===== src/rtl/core_seq.sv =====
// core_seq: multi-cycle instruction sequencer (IDLE/FETCH/DECODE/EXEC/WB/HALT)
//   clk, rst_n            clock, asynchronous active-low reset
//   start                 begin execution from RESET_PC (IDLE or HALT only)
//   imem_req/addr/ack/rdata  instruction fetch handshake
//   ir                    instruction register for decode
//   jump/branch/is_zero/target  control-flow inputs, sampled when EXEC ends
//   stall                 holds EXEC
//   regwrite -> reg_we    write enable gated to the WB cycle
//   pc, busy, halted, instr_count  status
module core_seq #(
    parameter int             PC_W      = 16,
    parameter int             INSTR_W   = 16,
    parameter logic [PC_W-1:0] RESET_PC = '0,
    parameter logic [2:0]     HALT_OP   = 3'b111,
    parameter int             MAX_INSTR = 0,
    parameter int             CNT_W     = 32
) (
    input  logic               clk,
    input  logic               rst_n,
    input  logic               start,
    output logic               imem_req,
    output logic [PC_W-1:0]    imem_addr,
    input  logic               imem_ack,
    input  logic [INSTR_W-1:0] imem_rdata,
    output logic [INSTR_W-1:0] ir,
    input  logic               jump,
    input  logic               branch,
    input  logic               is_zero,
    input  logic [PC_W-1:0]    target,
    input  logic               stall,
    input  logic               regwrite,
    output logic               reg_we,
    output logic [PC_W-1:0]    pc,
    output logic               busy,
    output logic               halted,
    output logic [CNT_W-1:0]   instr_count
);
    typedef enum logic [2:0] {S_IDLE, S_FETCH, S_DECODE, S_EXEC, S_WB, S_HALT} state_t;
    state_t state, state_nx;
    logic taken_q;
    logic [PC_W-1:0] target_q;
    logic [CNT_W-1:0] count_inc;
    logic budget_hit;
    assign count_inc  = &instr_count ? instr_count : instr_count + CNT_W'(1);
    assign budget_hit = (MAX_INSTR != 0) && (count_inc == CNT_W'(MAX_INSTR));
    assign imem_addr  = pc;
    always_ff @(posedge clk or negedge rst_n)
        if (!rst_n) state <= S_IDLE;
        else        state <= state_nx;
    // outputs decode from state only, so imem_req falls with the async reset
    always_comb begin
        state_nx = state;
        imem_req = 1'b0;
        reg_we   = 1'b0;
        busy     = 1'b0;
        halted   = 1'b0;
        case (state)
            S_IDLE:   state_nx = start ? S_FETCH : S_IDLE;
            S_FETCH: begin
                imem_req = 1'b1;
                busy     = 1'b1;
                state_nx = imem_ack ? S_DECODE : S_FETCH;
            end
            S_DECODE: begin
                busy     = 1'b1;
                state_nx = (ir[INSTR_W-1 -: 3] == HALT_OP) ? S_HALT : S_EXEC;
            end
            S_EXEC: begin
                busy     = 1'b1;
                state_nx = stall ? S_EXEC : S_WB;
            end
            S_WB: begin
                busy     = 1'b1;
                reg_we   = regwrite;
                state_nx = budget_hit ? S_HALT : S_FETCH;
            end
            S_HALT: begin
                halted   = 1'b1;
                state_nx = start ? S_FETCH : S_HALT;
            end
            default:  state_nx = S_IDLE;
        endcase
    end
    always_ff @(posedge clk or negedge rst_n)
        if (!rst_n) begin
            pc          <= RESET_PC;
            ir          <= '0;
            instr_count <= '0;
            taken_q     <= 1'b0;
            target_q    <= '0;
        end else begin
            case (state)
                S_IDLE, S_HALT:
                    if (start) begin
                        pc          <= RESET_PC;
                        instr_count <= '0;
                    end
                S_FETCH:
                    if (imem_ack) ir <= imem_rdata;
                // control inputs may change once EXEC ends, so keep the decision
                S_EXEC:
                    if (!stall) begin
                        taken_q  <= jump | (branch & is_zero);
                        target_q <= target;
                    end
                S_WB: begin
                    pc          <= taken_q ? target_q : pc + PC_W'(1);
                    instr_count <= count_inc;
                end
                default: ;
            endcase
        end
endmodule


===== config.mk =====
export PLATFORM = ihp-sg13g2
export DESIGN_NAME = core_seq
export DESIGN_NICKNAME = d
export VERILOG_FILES = /design/src/rtl/core_seq.sv
export SDC_FILE = /design/constraint.sdc
export NUM_CORES = 1
export LEC_CHECK = 0
export ABC_CLOCK_PERIOD_IN_PS = 1300
export BUFFER_PORTS_ARGS = -buffer_cell sg13g2_buf_2
export CORE_ASPECT_RATIO = 0.7
export CORE_MARGIN = 18
export CORE_UTILIZATION = 40
export DETAILED_ROUTE_END_ITERATION = 7
export PLACE_DENSITY = 0.68
export SYNTH_ARGS = -nofsm -noshare
export SYNTH_HDL_FRONTEND = slang
export SYNTH_SLANG_ARGS = --single-unit

===== constraint.sdc =====
create_clock -name clk -period 1.3 [get_ports clk]
set_input_delay 0.13 -clock clk [delete_from_list [all_inputs] [get_ports clk]]
set_output_delay 0.13 -clock clk [all_outputs]
set_load 0.02 [all_outputs]

==> out/metrics.yaml, run 1 <==
start_util_pct: 41.1
core_area_um2: 20000
fin_tns_setup_ns: -0.0365
max-slew-margin-rel_pct: 90.3
report.final.slew_viol_count: 0
dr_wl_metal4_um: 664
grt_pass1_vias: 4417
via_per_inst: 5.99
dp_hpwl_um: 14800
avgRoutedWirePerCell_um: 26.8
track_usage_pct: 7.84
fill_cells: 1108
grt_max_degree: 17
overflow: 0
period_share_pct: 103
antenna_found_initial: 0
metal2Wirelength_um: 9420
antenna_left: 0
cts.sinks: 84
layout.nets: 742
tightestPinTransition_ns: 0.244
finalHoldViolCount: 0
p_per_area_nw_per_um2: 1030
cap_violations: 0
setup_viol: 2
drt_iter0_drc: 316
status: "finished with violations"
ys.flop_type: "dfrbpq_1"
avgSynthCellArea_um2: 16.5
yosysWarnings: 1
drive_above_1_share_pct: 28.2
area_delta_synth_final_pct: 32.6
end_kind: "flip-flop"
clock_latency_ns: 0.30
route.metal3.wl_um: 9030
place_ws_ns: -0.0853
place_congestion: 0.567
clockBufferDepth: 2
drc: 0
synthCells: 498
fp.dieH_um: 156
n_tap_cell: 0
required_ns: 1.47
syn_area_um2: 8230
rows: 31
portBuffers: 124
syn_nets: 539
violations: "max-fanout violations, negative setup slack"
ys_top_cells_by_area: "dfrbpq_1 50%, mux2_1 7.7%, o21ai_1 5.3%"
arrival_ns: 1.51
p_total_mw: 11.2
hold_slack_ns: 0.0215
worst_slack_ns: -0.0361
crit_type: "flip-flop to flip-flop"
cts_buffers: 17
rsz0062_at_grt: "true"
dieArea_um2: 32400
htree_levels: 4
ir_drop_uv: 11100
grt_pass1_wl_um: 29100
cts_tree: "done"
clockRootBuffer: "buf_8"
drt-total-wl_um: 19100
synth-seq-area-share_pct: 50.0
crit_path_start_kind: "flip-flop"
worst-path-max-fanout: 8
p_leak_nw: 648
path_clk_slew_ns: 0.03
synth_seq_cells: 84
n_antenna_cell: 0
drv_fanout: 1
yosysUniqueCellTypes: 35
final_common_cell: "buf_2"
die_w_um: 207
period_needed_ns: 1.34
hold_class: "input port to flip-flop"
layout_common_cells: "143 x buf_2, 80 x dfrbpq_1, 78 x buf_1"
fmax_ghz: 0.748
first_pass_iters: 4
synth_top_area_share_pct: 50.0
fin_worst_skew_ns: 0.00804
io_pins: 125
yosysTopAreaCell: "dfrbpq_1"
num_vias: 4277
kinds of logic after synthesis:
family,Yosys count,synth area share (%)
multiplexers,35,7.71
AND/OR/NAND/NOR,169,18.8
buffers and inverters,88,8.66
flip-flops,84,50.0
XOR/XNOR,4,0.705
AO/OA/AOI/OAI,118,14.1
timing repair:
item / in CTS / in global routing
endpoints found under the setup margin: 31 / 49
pin swaps: 3 / 16
resized for setup: 8 / 24
hold endpoints to repair: 2 / 1
hold buffers: 2 / 1
setup buffers: 5 / 11
stage by stage:
stage | utilization [%] | cell area, um^2 | std cells
finish | 54.5 | 10900 | 714
floorplan | - | 8270 | 498
global placement | 48.3 | 9670 | 663
detailed placement | 48.3 | 9670 | 663
global route | 54.5 | 10900 | 714
CTS | 53.0 | 10600 | 702
registers in the layout (all words and copies together), names as in the netlist:
name,count
instr_count,32
taken_q,1
state,3
ir,16
target_q,16
imem_addr,16
layout make-up:
class / instances / area (um^2) / share of cell area (%)
Clock buffer: 20 / 771 / 7.06
Clock inverter: 12 / 65.3 / 0.598
Inverter: 34 / 185 / 1.69
Multi-Input combinational cell: 326 / 3480 / 31.9
Sequential cell: 84 / 4120 / 37.7
Timing Repair Buffer: 238 / 2290 / 21.0
synth_stat cells, types with 3 or more instances:
cell      number
buf_8          5
nand2b_1       6
buf_1         42
and2_1        13
inv_1         34
and3_1         6
a22oi_1       24
nand3_1       25
dfrbpq_1      84
nor3_1         9
or2_1          5
nand3b_1       4
a21o_1         3
a21oi_1       36
nand4_1       14
nor4_1         5
mux2_1        35
o21ai_1       48
a221oi_1       5
buf_2          5
nor2b_1       11
nand2_1       17
nor2_1        45
power breakdown:
part | switching, mW | total, mW | internal (mW)
Sequential | 0.448 | 5.20 | 4.75
Combinational | 1.74 | 3.26 | 1.52
Clock | 0.855 | 2.75 | 1.89
Total | 3.04 | 11.2 | 8.17
worst max-delay path: stages, from the launching register on:
cell and delay, ns:
dfrbpq_1 0.23, and4_1 0.23, and2_1 0.20, buf_1 0.14
nand4_1 0.15, a221oi_1 0.17, o21ai_1 0.08
layer usage:
metal   GRT usage, %  share of wire [%]  vias up
Metal1             -                  -     2207
Metal2          18.2                 49     1943
Metal3          13.5                 47      127
Metal4         0.222                3.5        0
Metal5             0                  0        -
path summary, 6_finish.rpt:
kind	start	to	slack (ns)	depth (start not counted)
setup reg to reg	instr_count[13]	instr_count[23]	-0.04	6
setup / recovery	instr_count[13]	instr_count[23]	-0.04	6
min in group asynchronous	rst_n	instr_count[0]	0.09	1
hold reg to reg	ir[3]	ir[3]	0.31	1
max in group asynchronous	rst_n	state[1]	0.78	3
hold / removal	target[7]	target_q[7]	0.02	2
Power figures use the tool's default switching activity.
==> inputs of run 2 (changes only) <==
BUFFER_PORTS_ARGS = -buffer_cell sg13g2_buf_4   (was -buffer_cell sg13g2_buf_2)
==> run 2 against run 1 <==
Net effect: final cell count grew 0.70%; via count grew 0.79%; worst setup slack lost 0.080 ns; sequential share of layout area shrank 2.1 points; non-clock buffer count grew 8; utilization grew 3.2 points; the run still ends with max-fanout violations, negative setup slack unresolved; hold slack gained 0.0028 ns; largest power group unchanged; power grew 3.0%; global-route usage grew 0.27 points.
==> out/metrics.yaml, run 2 (same netlist as run 1, synthesis figures left out) <==
layout_common_cells: "130 x buf_4, 87 x buf_1, 80 x dfrbpq_1"
antenna_left: 0
clockBufferDepth: 2
avgRoutedWirePerCell_um: 27.2
max-slew-margin-rel_pct: 89.6
fin_worst_skew_ns: 0.00222
drt-total-wl_um: 19600
setup_viol: 26
tightestPinTransition_ns: 0.261
crit_path_start_kind: "flip-flop"
cts_buffers: 17
via_per_inst: 6.00
area_delta_synth_final_pct: 40.5
multi_input_area_um2: 3510
crit_path_max_incr_delay_ns: 0.21
overflow: 0
grt_pass1_vias: 4504
dieArea_um2: 32400
antenna_found_initial: 0
p_total_mw: 11.5
rows: 31
path_clk_slew_ns: 0.03
fmax_ghz: 0.706
p_leak_nw: 624
top_layer: "Metal5"
ir_drop_uv: 9620
drive_above_1_share_pct: 28.4
layout.nets: 750
required_ns: 1.47
fill_cells: 1061
first_pass_iters: 4
n_antenna_cell: 0
drc: 0
end_kind: "flip-flop"
worst_slack_ns: -0.116
largest_register_ff_count: 32
dp_hpwl_um: 15200
violations: "max-fanout violations, negative setup slack"
io_pins: 125
period_share_pct: 109
regMostFlops: "instr_count"
p_per_area_nw_per_um2: 998
fin_tns_setup_ns: -1.16
cpMostUsedCell: "nand4_1"
metal2Wirelength_um: 9660
core_area_um2: 20000
rsz0062_at_grt: "true"
n_tap_cell: 0
crit_type: "flip-flop to flip-flop"
cts_tree: "done"
cts.sinks: 84
clockRootBuffer: "buf_8"
drt_iter0_drc: 283
drv_fanout: 1
htree_levels: 4
worst-path-max-fanout: 7
period_needed_ns: 1.42
dr_wl_metal4_um: 423
arrival_ns: 1.58
finalHoldViolCount: 0
cp_slowest_cell: "nand4_1"
grt_pass1_wl_um: 30000
final_common_cell: "buf_4"
place_congestion: 0.565
start_util_pct: 41.1
num_vias: 4311
cap_violations: 0
min_from: "jump"
final_util_pct: 57.8
grt_max_degree: 17
die_w_um: 207
reg2reg_from: "instr_count[3]"
crit_path_start: "instr_count[3]"
track_usage_pct: 8.11
route.metal3.wl_um: 9460
register_area_um2: 4120
stdcell_area_um2: 11600
status: "finished with violations"
portBuffers: 124
fp.dieH_um: 156
clock_latency_ns: 0.29
report.final.slew_viol_count: 0
path_cells: "nand4_1 -> buf_2 -> nor3_2 -> buf_8 -> nand4_1 -> a221oi_1 -> o21ai_1"
hold_class: "input port to flip-flop"
placed_area_um2: 10400
-- run 2: layout make-up --
type                    count  share of cell area (%)
clock inverters            12                   0.565
multi-input cells         326                    30.3
repair buffers            246                    25.4
clock buffers              17                    6.48
inverters                  34                    1.60
flip-flops and latches     84                    35.6
-- run 2: repair_timing --
action,4_1_cts,5_1_grt
setup buffers,8,13
hold buffers,1,0
gates resized for setup,7,34
pin swaps,7,13
endpoints found under the setup margin,26,50
endpoints found under the hold margin,1,0
-- run 2: worst paths after layout --
kind                                   endpoint  slack [ns]  cells after the start
max in group asynchronous           target_q[0]        0.61                      4
worst min register to register    imem_addr[11]        0.31                      2
worst max register to register  instr_count[20]       -0.12                      7
min in group asynchronous          target_q[10]        0.05                      1
worst max-delay path            instr_count[20]       -0.12                      7
worst min-delay path                    taken_q        0.02                      3
-- run 2: report_power, final --
part | switching, mW | total (mW) | internal, mW
Sequential | 0.445 | 5.20 | 4.75
Combinational | 1.79 | 3.64 | 1.85
Clock | 0.843 | 2.71 | 1.87
Total | 3.08 | 11.5 | 8.47
-- run 2: routing by layer --
layer | GRT usage [%] | vias up
Metal1 | - | 2228
Metal4 | 0.0832 | 2
Metal5 | 0 | -
Metal2 | 18.6 | 1974
Metal3 | 14.2 | 107
-- run 2: stage by stage --
step | setup slack, ns | cells | hold slack (ns)
6_report | -0.116 | 719 | 0.0244
5_1_grt | -0.128 | 719 | 0.000709
4_1_cts | 0.00323 | 709 | 0.00541
3_5_place_dp | -0.0553 | 671 | 0.303
3_3_place_gp | 0.0106 | 670 | 0.299
2_1_floorplan | -0.128 | 498 | 0.211
-- run 2: worst max-delay path: cells and delay by family (launching register included) --
kind                   cells  cell delay (ns)
flip-flops                 1             0.19
AND/OR/NAND/NOR            3             0.55
buffers and inverters      2             0.28
AO/OA/AOI/OAI              2             0.28
==> inputs of run 3 (changes only) <==
==> constraint.sdc (replaced) <==
create_clock -name clk -period 1.3 [get_ports clk]
set_input_delay 0.065 -clock clk [delete_from_list [all_inputs] [get_ports clk]]
set_output_delay 0.065 -clock clk [all_outputs]
set_load 0.02 [all_outputs]
==> run 3 against run 2 <==
Net effect: the flow still finishes with violations (max-fanout violations, negative setup slack); clock power about the same; largest cell class unchanged; first-iteration DRC count grew 19%; hold slack better by 0.035 ns; combinational power increased by 2%; highest routed layer is now Metal4; routed wire length up 3.6%; flip-flop and latch count did not move; critical path depth up 2.
==> out/metrics.yaml, run 3 (same netlist as run 1, synthesis figures left out) <==
required_ns: 1.46
period_needed_ns: 1.36
place_congestion: 0.564
report.final.slew_viol_count: 0
end_kind: "flip-flop"
rsz0062_at_grt: "true"
layout_common_cells: "129 x buf_4, 88 x buf_1, 80 x dfrbpq_1"
timing.rr.end: "instr_count[21]"
final_common_cell: "buf_4"
htree_levels: 4
fp.dieH_um: 156
status: "finished with violations"
period_share_pct: 105
drc: 0
core_area_um2: 20000
drt_iter0_drc: 338
grt_pass1_vias: 4583
n_tap_cell: 0
clock_latency_ns: 0.29
layout.nets: 782
antenna_left: 0
reg2reg_slack_ns: -0.06
fin_cells: 751
p_switching_mw: 3.11
num_vias: 4432
p_per_area_nw_per_um2: 961
path_cells: "nand4_1 -> buf_2 -> buf_1 -> or2_1 -> nor4_2 -> a21oi_2 -> buf_8 -> buf_1 -> o21ai_1"
min_path_cells: 4
track_usage_pct: 8.40
p_comb_share_pct: 32.0
violations: "max-fanout violations, negative setup slack"
reg2reg_from: "instr_count[2]"
largest_register_ff_count: 32
p_int_mw: 8.53
switching_share_pct: 26.7
crit_path_max_incr_delay_ns: 0.18
hold_class: "input port to flip-flop"
arrival_ns: 1.52
pwr-share-seq_pct: 44.6
setup_viol: 24
via_per_inst: 5.90
cts_buffers: 17
drive_above_1_share_pct: 26.2
dp_hpwl_um: 15300
fin_worst_skew_ns: 0.00326
finalHoldViolCount: 0
worst-path-max-fanout: 8
grt_pass1_wl_um: 31200
ir_drop_uv: 14500
pwr-share-clk_pct: 23.3
overflow: 0
rows: 31
clockBufferDepth: 2
cpMostUsedCell: "buf_1"
regMostFlops: "instr_count"
rr_worst_depth: 9
grt_max_degree: 17
cts_tree: "done"
n_antenna_cell: 0
crit_path_start_kind: "flip-flop"
crit_path_start: "instr_count[2]"
antenna_found_initial: 0
p_leak_nw: 609
tightestPinTransition_ns: 0.328
crit_type: "flip-flop to flip-flop"
first_pass_iters: 4
cp_slowest_cell: "dfrbpq_1"
die_w_um: 207
fill_cells: 1007
min_from: "imem_ack"
io_pins: 125
fmax_ghz: 0.734
dp_cells: 667
portBuffers: 124
cts.sinks: 84
start_util_pct: 41.1
hold_path_end: "state[0]"
worst_slack_ns: -0.0625
avgRoutedWirePerCell_um: 27.0
drt-total-wl_um: 20300
area_delta_synth_final_pct: 47.1
path_clk_slew_ns: 0.03
clockRootBuffer: "buf_8"
dieArea_um2: 32400
p_total_mw: 11.6
drv_fanout: 1
max-slew-margin-rel_pct: 86.9
cap_violations: 0
-- run 3: cell count changes in the layout (fill, tap and decap cells not counted), sizes merged --
| cell | previous run | this run |
|---|---|---|
| dlygate4sd3 | 1 | 36 |
| buf | 262 | 259 |
-- run 3: area by class of cell --
| cell class | count | area (um^2) | share of cell area, % |
|---|---|---|---|
| Sequential cell | 84 | 4120 | 34.0 |
| Timing Repair Buffer | 278 | 3500 | 28.9 |
| Multi-Input combinational cell | 326 | 3490 | 28.8 |
| Clock buffer | 17 | 749 | 6.19 |
| Inverter | 34 | 185 | 1.53 |
| Clock inverter | 12 | 65.3 | 0.539 |
-- run 3: worst max-delay path by stage --
stage,endpoint,slack (ns),cells after the start
after CTS,instr_count[20],-0.02,7
after global routing,instr_count[21],-0.15,9
after detailed placement,instr_count[20],-0.1,7
after floorplan,instr_count[7],-0.13,9
after global placement,instr_count[20],0.02,7
final,instr_count[21],-0.06,9
-- run 3: per-layer routing --
metal   wire length [um]  vias up  global-route usage [%]
Metal3              9320      131                    14.0
Metal2             10400     2019                    20.2
Metal5                 0        -                       0
Metal1                 -     2282                       -
Metal4               574        0                  0.0971
-- run 3: power by group through the flow --
stage,clock [mW],combinational [mW],sequential (mW)
after floorplan,0,1.71,5.45
after global placement,0,3.45,5.19
after detailed placement,0,3.53,5.21
after CTS,2.75,3.73,5.19
after global routing,2.86,4.04,5.27
final,2.72,3.73,5.19
-- run 3: repair_timing --
action	CTS	global route
gates resized for setup	9	21
setup endpoints to repair	26	53
hold buffers	36	0
pin swaps	6	10
endpoints found under the hold margin	38	0
setup buffers	8	11
-- run 3: critical path, delay by kind of cell (launching register included) --
family	cells	cell delay, ns
compound gates	2	0.23
buf+inv	4	0.38
flops	1	0.18
simple gates	3	0.43
-- run 3: through the flow --
| stage | area (um^2) | setup slack, ns | util (%) | hold slack (ns) | TNS, ns |
|---|---|---|---|---|---|
| after floorplan | 8270 | -0.128 | - | 0.146 | -2.61 |
| after global placement | 10400 | 0.0237 | 51.7 | 0.239 | 0 |
| after detailed placement | 10400 | -0.0973 | 51.7 | 0.244 | -0.296 |
| after CTS | 11900 | -0.0222 | 59.4 | 0.0468 | -0.0771 |
| after global routing | 12100 | -0.148 | 60.5 | 0.0675 | -3.05 |
| final | 12100 | -0.0625 | 60.5 | 0.0591 | -0.681 |
